`src/rtl/uart_receiver_if.sv`:
```
// Reader-side handshake between the UART receiver and memory-mapped I/O.
// The receiver drives the held byte and its status flags. The reader returns read_ack.
interface uart_receiver_if;
  logic [7:0] rx_byte;
  logic       rx_valid;
  logic       frame_err;
  logic       overrun;
  logic       read_ack;

  modport master (
    output rx_byte,
    output rx_valid,
    output frame_err,
    output overrun,
    input  read_ack
  );

  modport slave (
    input  rx_byte,
    input  rx_valid,
    input  frame_err,
    input  overrun,
    output read_ack
  );
endinterface

```
`src/rtl/uart_receiver.sv`:
```
// 8N1 UART receiver, LSB first, mid-bit sampling.
// A one-entry holding register is read through a valid/ack handshake.
module uart_receiver #(
  parameter int unsigned BAUD_CLK_CYCLES = 10416,
  parameter int unsigned HALF_CYCLES     = BAUD_CLK_CYCLES / 2
) (
  input  logic           clk,
  input  logic           rst_n,
  input  logic           rx_i,
  output logic           busy_o,
  uart_receiver_if.master bus
);

  localparam int unsigned CntW = $clog2(BAUD_CLK_CYCLES);
  localparam logic [CntW-1:0] HalfLast = CntW'(HALF_CYCLES - 1);
  localparam logic [CntW-1:0] BitLast  = CntW'(BAUD_CLK_CYCLES - 1);

  typedef enum logic [2:0] {
    StIdle,
    StStart,
    StData,
    StStop,
    StWaitHigh
  } state_e;

  state_e          state_q, state_d;
  logic            rx_s1_q, rx_s2_q;
  logic [CntW-1:0] cnt_q, cnt_d;
  logic [2:0]      idx_q, idx_d;
  logic [7:0]      shift_q, shift_d;
  logic [7:0]      byte_q, byte_d;
  logic            valid_q, valid_d;
  logic            ferr_q, ferr_d;
  logic            ovr_q, ovr_d;
  logic            deliver;

  always_ff @(posedge clk or negedge rst_n) begin
    if (!rst_n) begin
      rx_s1_q <= 1'b1;
      rx_s2_q <= 1'b1;
      state_q <= StIdle;
      cnt_q   <= '0;
      idx_q   <= '0;
      shift_q <= '0;
      byte_q  <= '0;
      valid_q <= 1'b0;
      ferr_q  <= 1'b0;
      ovr_q   <= 1'b0;
    end else begin
      rx_s1_q <= rx_i;
      rx_s2_q <= rx_s1_q;
      state_q <= state_d;
      cnt_q   <= cnt_d;
      idx_q   <= idx_d;
      shift_q <= shift_d;
      byte_q  <= byte_d;
      valid_q <= valid_d;
      ferr_q  <= ferr_d;
      ovr_q   <= ovr_d;
    end
  end

  always_comb begin
    state_d = state_q;
    cnt_d   = cnt_q + 1'b1;
    idx_d   = idx_q;
    shift_d = shift_q;
    byte_d  = byte_q;
    valid_d = valid_q;
    ferr_d  = ferr_q;
    ovr_d   = ovr_q;
    deliver = 1'b0;

    unique case (state_q)
      StIdle: begin
        if (!rx_s2_q) begin
          state_d = StStart;
          cnt_d   = '0;
        end
      end
      StStart: begin
        if (cnt_q == HalfLast) begin
          if (!rx_s2_q) begin
            state_d = StData;
            cnt_d   = '0;
            idx_d   = '0;
          end else begin
            state_d = StIdle;
          end
        end
      end
      StData: begin
        if (cnt_q == BitLast) begin
          cnt_d   = '0;
          shift_d = {rx_s2_q, shift_q[7:1]};
          if (idx_q == 3'd7) state_d = StStop;
          else               idx_d   = idx_q + 3'd1;
        end
      end
      StStop: begin
        if (cnt_q == BitLast) begin
          cnt_d   = '0;
          deliver = 1'b1;
          state_d = rx_s2_q ? StIdle : StWaitHigh;
        end
      end
      StWaitHigh: begin
        if (rx_s2_q) state_d = StIdle;
      end
      default: state_d = StIdle;
    endcase

    // An ack in the delivery cycle frees the slot, so the new byte is taken, not dropped.
    if (deliver) begin
      if (!valid_q || bus.read_ack) begin
        byte_d  = shift_q;
        valid_d = 1'b1;
        ferr_d  = !rx_s2_q;
        ovr_d   = 1'b0;
      end else begin
        ovr_d   = 1'b1;
      end
    end else if (bus.read_ack && valid_q) begin
      valid_d = 1'b0;
      ferr_d  = 1'b0;
      ovr_d   = 1'b0;
    end
  end

  assign bus.rx_byte   = byte_q;
  assign bus.rx_valid  = valid_q;
  assign bus.frame_err = ferr_q;
  assign bus.overrun   = ovr_q;
  assign busy_o        = (state_q != StIdle);

endmodule

```
`src/flat_wrapper.sv`:
```
// flat-port wrapper written by rule: the top's interface ports become plain ports
module uart_receiver_flat 
#(
  parameter int unsigned BAUD_CLK_CYCLES = 10416,
  parameter int unsigned HALF_CYCLES     = BAUD_CLK_CYCLES / 2
)
  (clk, rst_n, rx_i, busy_o, bus_rx_byte, bus_rx_valid, bus_frame_err, bus_overrun, bus_read_ack);
  uart_receiver_if bus_i ();
  input  logic clk;
  input  logic rst_n;
  input  logic rx_i;
  output logic busy_o;
  output wire logic [$bits(bus_i.rx_byte)-1:0] bus_rx_byte;
  output wire logic [$bits(bus_i.rx_valid)-1:0] bus_rx_valid;
  output wire logic [$bits(bus_i.frame_err)-1:0] bus_frame_err;
  output wire logic [$bits(bus_i.overrun)-1:0] bus_overrun;
  input wire logic [$bits(bus_i.read_ack)-1:0] bus_read_ack;
  assign bus_rx_byte = bus_i.rx_byte;
  assign bus_rx_valid = bus_i.rx_valid;
  assign bus_frame_err = bus_i.frame_err;
  assign bus_overrun = bus_i.overrun;
  assign bus_i.read_ack = bus_read_ack;
  uart_receiver #(.BAUD_CLK_CYCLES(BAUD_CLK_CYCLES), .HALF_CYCLES(HALF_CYCLES)) u_core (.clk(clk), .rst_n(rst_n), .rx_i(rx_i), .busy_o(busy_o), .bus(bus_i));
endmodule
```
`config.mk`:
```
export PLATFORM = asap7
export DESIGN_NAME = uart_receiver_flat
export DESIGN_NICKNAME = d
export VERILOG_FILES = /design/src/rtl/uart_receiver_if.sv /design/src/rtl/uart_receiver.sv /design/src/flat_wrapper.sv
export SDC_FILE = /design/constraint.sdc
export NUM_CORES = 1
export LEC_CHECK = 0
export BUFFER_PORTS_ARGS = -buffer_cell BUFx4_ASAP7_75t_R
export CORE_MARGIN = 1
export CORE_UTILIZATION = 30
export CORNER = BC
export CTS_CLUSTER_DIAMETER = 40
export CTS_CLUSTER_SIZE = 24
export DETAILED_ROUTE_END_ITERATION = 8
export PLACE_DENSITY = 0.59
export SYNTH_ARGS = -nofsm -noshare
export SYNTH_HDL_FRONTEND = slang
export SYNTH_SLANG_ARGS = --single-unit
```
`constraint.sdc`:
```
# times in ps, capacitances in fF
create_clock -name clk -period 220 [get_ports clk]
set_clock_uncertainty 5 [all_clocks]
set_input_delay 44 -clock clk [delete_from_list [all_inputs] [get_ports clk]]
set_output_delay 44 -clock clk [all_outputs]
set_load 10 [all_outputs]
```
==> results of run 1 <==
## layout by cell type, fill, tap and decap left out, drive strengths merged
cell / n
AND2: 15
AO221: 1
OAI21: 4
TIEHI: 41
AOI22: 1
OR3: 13
OR4: 7
DFFASRHQN: 41
NOR3: 4
INV: 25
BUF: 44
AOI21: 18
OA211: 3
NOR2: 6
OR5: 2
AND3: 20
XOR2: 2
NAND2: 13
AO32: 1
CKINVDC: 1
AND4: 4
OR2: 6
AND5: 1
XNOR2: 1
OA21: 6
## kinds of logic after synthesis
logic type	Yosys count	share of synthesized area, %
and+or+nand+nor	91	28.4
DFF	41	51.3
AOI/OAI and AO/OA	34	13.0
buffers and inverters	31	5.54
xor gates and xnor gates	3	1.59
other	1	0.144
## layout make-up
type	count	share of cell area, %
flip-flops and latches	41	40.7
multi-input cells	128	34.7
clock buffers	5	0.955
clock inverters	3	1.34
well taps	72	5.50
repair buffers	39	9.48
tie cells	41	4.70
inverters	23	2.64
## through the flow
step	TNS [ps]	hold slack, ps	worst slack [ps]	area (um2)
final	0	6.94	0.285	38.2
after CTS	0	7.21	2.42	38.0
after detailed placement	0	26.4	2.33	36.9
after global placement	0	26.6	3.85	36.9
after global routing	-28.5	5.22	-4.16	38.2
after floorplan	-199	13.2	-19.3	32.0
## state kept, by name, summed over array words and instances (netlist names), 3 cells and up
| name | cells |
|---|---|
| u_core.shift_q | 8 |
| u_core.cnt_q | 14 |
| u_core.bus.rx_byte | 8 |
| u_core.state_q | 3 |
| u_core.idx_q | 3 |
## final timing paths
kind,from,end,slack (ps),cells past startpoint
setup / recovery,u_core.cnt_q[3],u_core.cnt_q[8],0.3,6
hold / removal,rst_n,u_core.shift_q[4],7,1
setup reg to reg,u_core.cnt_q[3],u_core.cnt_q[8],0.3,6
hold reg to reg,u_core.rx_s1_q,u_core.rx_s2_q,27,1
max in group asynchronous,rst_n,u_core.rx_s2_q,166,1
min in group clk,rx_i,u_core.rx_s1_q,8,2
## layer usage
layer	share of wire, %	GRT usage (%)
M6	0	0
M5	2.0	1.32
M2	44	10.4
M4	4.7	1.55
M7	0	0
M3	49	8.60
## critical path: cells and delay by family (launching register included)
family                 cells  cell delay (ps)
AND/OR/NAND/NOR            4              123
AO/OA/AOI/OAI              1               19
flip-flops                 1               47
buffers and inverters      1               20
## where the power goes
group          leakage, nW  switching (mW)  internal, mW
logic                 17.0          0.0134       0.00317
registers             4.46        0.000335         0.178
clock network        0.458           0.111        0.0435
## timing repair
item | in CTS | in global routing
gates resized for setup | 0 | 3
hold buffers | 1 | 0
pin swaps | 0 | 2
setup buffers | 1 | 0
hold endpoints to repair | 1 | 0
endpoints found under the setup margin | 7 | 26
==> impl_metrics.tcl, run 1 <==
set metrics [dict create \
    outcome "complete, no violations" \
    row_count 36 \
    maxSlewHeadroom_pct 73.4 \
    die_w_um 12.0 \
    cts.sinks 41 \
    critical_path.max_fanout 8 \
    cts_tree "done" \
    worstPathArrival_ps 254 \
    clkTransAtPathRegs_ps 35 \
    synthDominantCellAreaShare_pct 51.3 \
    cp_slowest_stage_delay_ps 47 \
    period_share_pct 99.9 \
    synth.yosys.seq_area_share_pct 51.3 \
    finalCoreUtilization_pct 39.3 \
    rsz0062_at_grt "yes" \
    num_antenna_cells 0 \
    h-tree-depth 2 \
    grt_usage_pct 4.47 \
    viasPerCell 5.70 \
    die_y_um 12.0 \
    area_growth_syn_to_layout_pct 26.0 \
    place.gp.congestion 0.570 \
    grt_overflow_total 0 \
    critPathKind "register to register" \
    multiInputGateArea_um2 13.2 \
    cts_buffer_depth 2 \
    setup_viol_count_final 0 \
    coreArea_um2 97.1 \
    ys_types 28 \
    clock_latency_ps 42 \
    stdcell_count 352 \
    drive_above_1_share_pct 32.1 \
    yosysMostFrequentCell "DFFASRHQNx1" \
    synth_top_cells_by_area "DFFASRHQNx1, AOI21x1, AND3x1" \
    synthTopCellsByCount "DFFASRHQNx1, INVx1, AND3x1, AOI21x1, AND2x2" \
    max_freq_ghz 4.55 \
    hold_violations 0 \
    io_pins 16 \
    async_reset_ff_share_pct 100 \
    wl_m3_um 249 \
    startpoint_type "register" \
    avgSynthCellArea_um2 0.151 \
    post-dp-hpwl_um 376 \
    grt_max_degree 42 \
    drt-total-wl_um 507 \
    regArea_um2 15.5 \
    synth_area_um2 30.3 \
    synth_warnings 1 \
    synth_largest_area_cell "DFFASRHQNx1" \
    worst_pin_slew_ps 85.2 \
    endpoint_kind "register" \
    m2_length_um 222 \
    hp-class "input port to async pin" \
    syn_inst 201 \
    numPortBuffers 15 \
    dp_cells 342 \
    p_per_area_nw_per_um2 9160 \
    post_drt_wl_per_cell_um 1.44 \
    cpMostUsedCell "OR4x2" \
    grt_pass1_vias 1921 \
    n_fill_cell 487 \
    m4_length_um 24 \
    drv_cap 0 \
    root_buffer "BUFx2" \
    grt_pass1_wl_um 863 \
    num_vias 2007 \
    slowest_stage "DFFASRHQNx1" \
    drt_first_pass_iters 3 \
    total_power_mw 0.349 \
    drc 0 \
    final_nets 283 \
    slew_violations 0 \
    finalCriticalPeriod_ps 220 \
    worstPathRequired_ps 255 \
    ant_nets 0 \
    ys_seq_elements 41 \
    ir_drop_mv 2.60 \
    leakage_nw 21.9 \
    start_util_pct 31.2 \
    cts_inserted_buffers 5 \
    synth_top_flop_cell "DFFASRHQNx1" \
    cp_cell_sequence "OR5x1 -> OR4x2 -> OA21x2 -> OR4x2 -> BUFx3 -> AND3x1" \
    drtIter0Drc 58 \
    die_area_um2 145 \
]
No activity file was read; power rests on OpenSTA's default activity.
==> inputs of run 2 (changes only) <==
CORE_UTILIZATION = 40   (was 30)
PLACE_DENSITY = 0.71   (was 0.59)
==> run 2 against run 1 <==
Die area down 21%. First-iteration DRC count up 22%. Clock power decreased by 7%. Worst setup slack improved by 0.12 ps. Sequential power is essentially flat. Cell area fell by 2.1%. Register-to-register slack hardly changed. Critical endpoint is now u_core.shift_q[5]. Largest power group unchanged.
==> impl_metrics.tcl, run 2 (synthesized netlist as in run 1, its figures left out) <==
set metrics [dict create \
    worstPathRequired_ps 242 \
    drtIter0Drc 71 \
    grt_pass1_wl_um 839 \
    cts_setup_buffers 0 \
    grt_max_degree 42 \
    cp_cell_sequence "OR5x1 -> OR4x2 -> BUFx3 -> OR3x1 -> AOI21x1" \
    num_antenna_cells 0 \
    rr_worst_depth 5 \
    finalCoreUtilization_pct 51.7 \
    row_count 31 \
    critPathKind "register to register" \
    crit_path_end "u_core.shift_q[5]" \
    place_ws_ps 6.99 \
    final_design_area_no_fill_um2 37.4 \
    finalCriticalPeriod_ps 220 \
    die_y_um 10.7 \
    p_per_area_nw_per_um2 9040 \
    num_vias 1989 \
    post-dp-hpwl_um 386 \
    final_nets 279 \
    coreArea_um2 72.3 \
    hold_violations 0 \
    clkTransAtPathRegs_ps 30 \
    max_freq_ghz 4.55 \
    cts_buffer_depth 2 \
    place.gp.congestion 0.521 \
    worst_pin_slew_ps 83.6 \
    grt_overflow_total 0 \
    m4_length_um 32 \
    reg2reg_to "u_core.shift_q[5]" \
    largest_register_ffs 14 \
    critical_path.max_fanout 8 \
    rsz0062_at_grt "yes" \
    io_pins 16 \
    stdcell_count 338 \
    drt-total-wl_um 501 \
    wl_m3_um 264 \
    slowest_stage "DFFASRHQNx1" \
    area_growth_syn_to_layout_pct 23.3 \
    final_cell_mix "DFFASRHQNx1, TIEHIx1, INVx1" \
    cts_tree "done" \
    whs_ps 7.69 \
    finalSetupTns_ps 0 \
    drc 0 \
    h-tree-depth 2 \
    drive_above_1_share_pct 30.1 \
    ir_drop_mv 3.15 \
    die_area_um2 114 \
    root_buffer "BUFx2" \
    worstPathArrival_ps 241 \
    cts.sinks 41 \
    slew_violations 0 \
    n_fill_cell 411 \
    post_drt_wl_per_cell_um 1.48 \
    cp-startpoint "u_core.cnt_q[1]" \
    regMostFlops "u_core.cnt_q" \
    endpoint_kind "register" \
    m2_length_um 197 \
    period_share_pct 99.8 \
    dp_cells 329 \
    die_w_um 10.7 \
    multiInputGateArea_um2 13.1 \
    hp-class "input port to async pin" \
    layout_setup_ws_ps 0.409 \
    drv_cap 0 \
    leakage_nw 21.7 \
    setup_viol_count_final 0 \
    numPortBuffers 15 \
    clock_latency_ps 42 \
    viasPerCell 5.88 \
    cts_inserted_buffers 5 \
    drt_first_pass_iters 2 \
    grt_pass1_vias 1880 \
    cp_slowest_stage_delay_ps 47 \
    regArea_um2 15.5 \
    grt_usage_pct 5.69 \
    maxSlewHeadroom_pct 73.9 \
    total_power_mw 0.338 \
    outcome "complete, no violations" \
    ant_nets 0 \
    start_util_pct 41.9 \
    r2r-start "u_core.cnt_q[1]" \
    dpl_cell_area_um2 36.4 \
    r2r_slack_ps 0.4 \
    startpoint_type "register" \
]
[run 2: cell types whose count changed in the layout (fill, tap and decap cells not counted), sizes merged]
| cell | previous run | this run |
|---|---|---|
| INV | 25 | 26 |
| BUF | 44 | 40 |
| CKINVDC | 1 | 0 |
[run 2: worst max-delay path: cells and delay by family (launching register included)]
family	cells	cell delay, ps
AO/OA/AOI/OAI	1	15
flip-flops	1	47
AND/OR/NAND/NOR	3	118
buffers and inverters	1	18
[run 2: metal layers]
| layer | track usage, % | up-vias | part of all wire, % |
|---|---|---|---|
| M1 | - | 787 | - |
| M2 | 12.5 | 1133 | 39 |
| M3 | 11.9 | 61 | 53 |
| M4 | 1.91 | 8 | 6.4 |
| M5 | 1.35 | 0 | 1.6 |
| M6 | 0 | 0 | 0 |
| M7 | 0 | - | 0 |
[run 2: layout make-up]
class / instances / area share (%)
sequential: 41 / 41.6
clock buffer: 5 / 0.976
clock inverter: 3 / 0.703
multi-input combinational: 128 / 35.2
tap: 62 / 4.84
timing repair buffer: 35 / 9.21
inverter: 23 / 2.69
tie: 41 / 4.80
[run 2: what timing repair did]
action                                 4_1_cts  5_1_grt
endpoints found under the hold margin        1        0
setup endpoints to repair                    0       21
hold buffers                                 1        0
resized for setup                            0        8
[run 2: worst min path at each step]
stage,start,end,slack [ps],cells after the start
2_1_floorplan,rst_n,u_core.rx_s1_q,13,0
3_3_place_gp,u_core.rx_s1_q,u_core.rx_s2_q,26,1
3_5_place_dp,u_core.rx_s1_q,u_core.rx_s2_q,27,1
4_1_cts,rst_n,u_core.cnt_q[3],9,1
5_1_grt,rst_n,u_core.cnt_q[5],7,1
6_report,rst_n,u_core.cnt_q[0],8,1
[run 2: power breakdown]
part	total [mW]	switching [mW]	internal (mW)
Clock	0.143	0.102	0.0409
Combinational	0.0166	0.0135	0.00317
Sequential	0.178	0.000323	0.178
Total	0.338	0.116	0.222
==> inputs of run 3 (changes only) <==
RECOVER_POWER = 50   (was not set)
==> run 3 against run 2 <==
Sequential power hardly changed. Power about the same. Critical path depth did not move. Clock power hardly changed. Non-clock buffer count unchanged. Via count unchanged. Cell area barely moved. Critical path type unchanged. Maximum frequency stayed put.
==> impl_metrics.tcl, run 3 (synthesized netlist as in run 1, its figures left out) <==
set metrics [dict create \
    outcome "complete, no violations" \
    cp_slowest_stage_delay_ps 47 \
    start_util_pct 41.9 \
    seqPwrFrac_pct 52.9 \
    worst_pin_slew_ps 140 \
    whs_ps 11.0 \
    ant_nets 0 \
    final_cell_mix "DFFASRHQNx1, TIEHIx1, INVx1" \
    path_buf_inv 1 \
    area_growth_syn_to_layout_pct 23.3 \
    cts_inserted_buffers 5 \
    coreArea_um2 72.3 \
    row_count 31 \
    ir_drop_mv 3.15 \
    die_w_um 10.7 \
    finalCriticalPeriod_ps 220 \
    startpoint_type "register" \
    drive_above_1_share_pct 30.1 \
    clock_latency_ps 42 \
    grt_usage_pct 5.69 \
    numPortBuffers 15 \
    die_y_um 10.7 \
    final_nets 279 \
    endpoint_kind "register" \
    clkTransAtPathRegs_ps 29 \
    largest_register_ffs 14 \
    die_area_um2 114 \
    root_buffer "BUFx2" \
    critical_path.max_fanout 8 \
    cts.sinks 41 \
    max_freq_ghz 4.55 \
    io_pins 16 \
    drt_first_pass_iters 2 \
    slowest_stage "DFFASRHQNx1" \
    h-tree-depth 2 \
    post_drt_wl_per_cell_um 1.49 \
    combPwrFrac_pct 4.9 \
    viasPerCell 5.88 \
    regMostFlops "u_core.cnt_q" \
    cp_cell_sequence "OR5x1 -> OR4x2 -> BUFx3 -> OR3x1 -> AOI21x1" \
    drc 0 \
    place.gp.congestion 0.521 \
    grt_overflow_total 0 \
    intPower_mw 0.222 \
    drv_cap 0 \
    path_delay_family "simple AND/OR/NAND/NOR gates" \
    clkPwrFrac_pct 42.3 \
    netSwitchingPower_mw 0.116 \
    rsz0062_at_grt "yes" \
    grt_pass1_wl_um 839 \
    worstPathRequired_ps 242 \
    hp-class "input port to register" \
    num_antenna_cells 0 \
    finalCoreUtilization_pct 51.6 \
    drtIter0Drc 71 \
    grt_max_degree 42 \
    grt_pass1_vias 1880 \
    num_vias 1989 \
    cts_buffer_depth 2 \
    slew_violations 0 \
    leakage_nw 21.7 \
    drt-total-wl_um 502 \
    hold_violations 0 \
    setup_viol_count_final 0 \
    switching_share_pct 34.2 \
    worstPathArrival_ps 241 \
    p_per_area_nw_per_um2 9040 \
    critPathKind "register to register" \
    period_share_pct 99.8 \
    maxSlewHeadroom_pct 56.2 \
    cts_tree "done" \
    post-dp-hpwl_um 386 \
    r2r_slack_ps 0.4 \
]
==> run 3: cell count changes in the layout (fill, tap and decap cells not counted) <==
cell,change
BUFx4,-1
BUFx2,+1
==> run 3: stage by stage <==
step,instances,setup slack [ps],total power [mW],TNS [ps],area (um2)
finish,338,0.409,0.338,0,37.3
global route,338,-4.87,0.347,-67.3,37.3
CTS,338,1.34,0.339,0,37.1
detailed placement,329,6.99,0.200,0,36.4
global placement,329,8.98,0.200,0,36.4
floorplan,241,-19.3,0.192,-199,32.0
==> run 3: final timing paths <==
path / startpoint / endpoint / depth (start not counted)
min: rx_i / u_core.rx_s1_q / 2
min reg2reg: u_core.rx_s1_q / u_core.rx_s2_q / 1
max: u_core.cnt_q[1] / u_core.shift_q[5] / 5
max in group asynchronous: rst_n / u_core.rx_s2_q / 1
min in group asynchronous: rst_n / u_core.cnt_q[0] / 1
max reg2reg: u_core.cnt_q[1] / u_core.shift_q[5] / 5
==> run 3: timing repair <==
item | 4_1_cts | 5_1_grt
gates resized for setup | 0 | 8
setup buffers | 0 | 0
endpoints found under the hold margin | 1 | 0
endpoints found under the setup margin | 0 | 21
hold buffers | 1 | 0
==> run 3: layer usage <==
layer / wire, um / share of wire (%) / vias up / track usage (%)
M7: 0 / 0 / - / 0
M6: 0 / 0 / 0 / 0
M5: 8 / 1.6 / 0 / 1.35
M4: 32 / 6.4 / 8 / 1.91
M3: 264 / 53 / 61 / 11.9
M2: 197 / 39 / 1133 / 12.5
M1: - / - / 787 / -
==> run 3: area by class of cell <==
class,instances,area (um2)
clock inverter,3,0.262
tie,41,1.79
sequential,41,15.5
fill,410,35.0
inverter,23,1.01
timing repair buffer,35,3.41
tap,62,1.81
multi-input combinational,128,13.1
clock buffer,5,0.365
==> run 3: power groups by stage <==
stage                     sequential [mW]  combinational [mW]  clock [mW]
after floorplan                     0.185             0.00739           0
after global placement              0.184              0.0159           0
after detailed placement            0.184              0.0160           0
after CTS                           0.178              0.0164       0.144
after global routing                0.179              0.0176       0.150
final                               0.179              0.0164       0.143
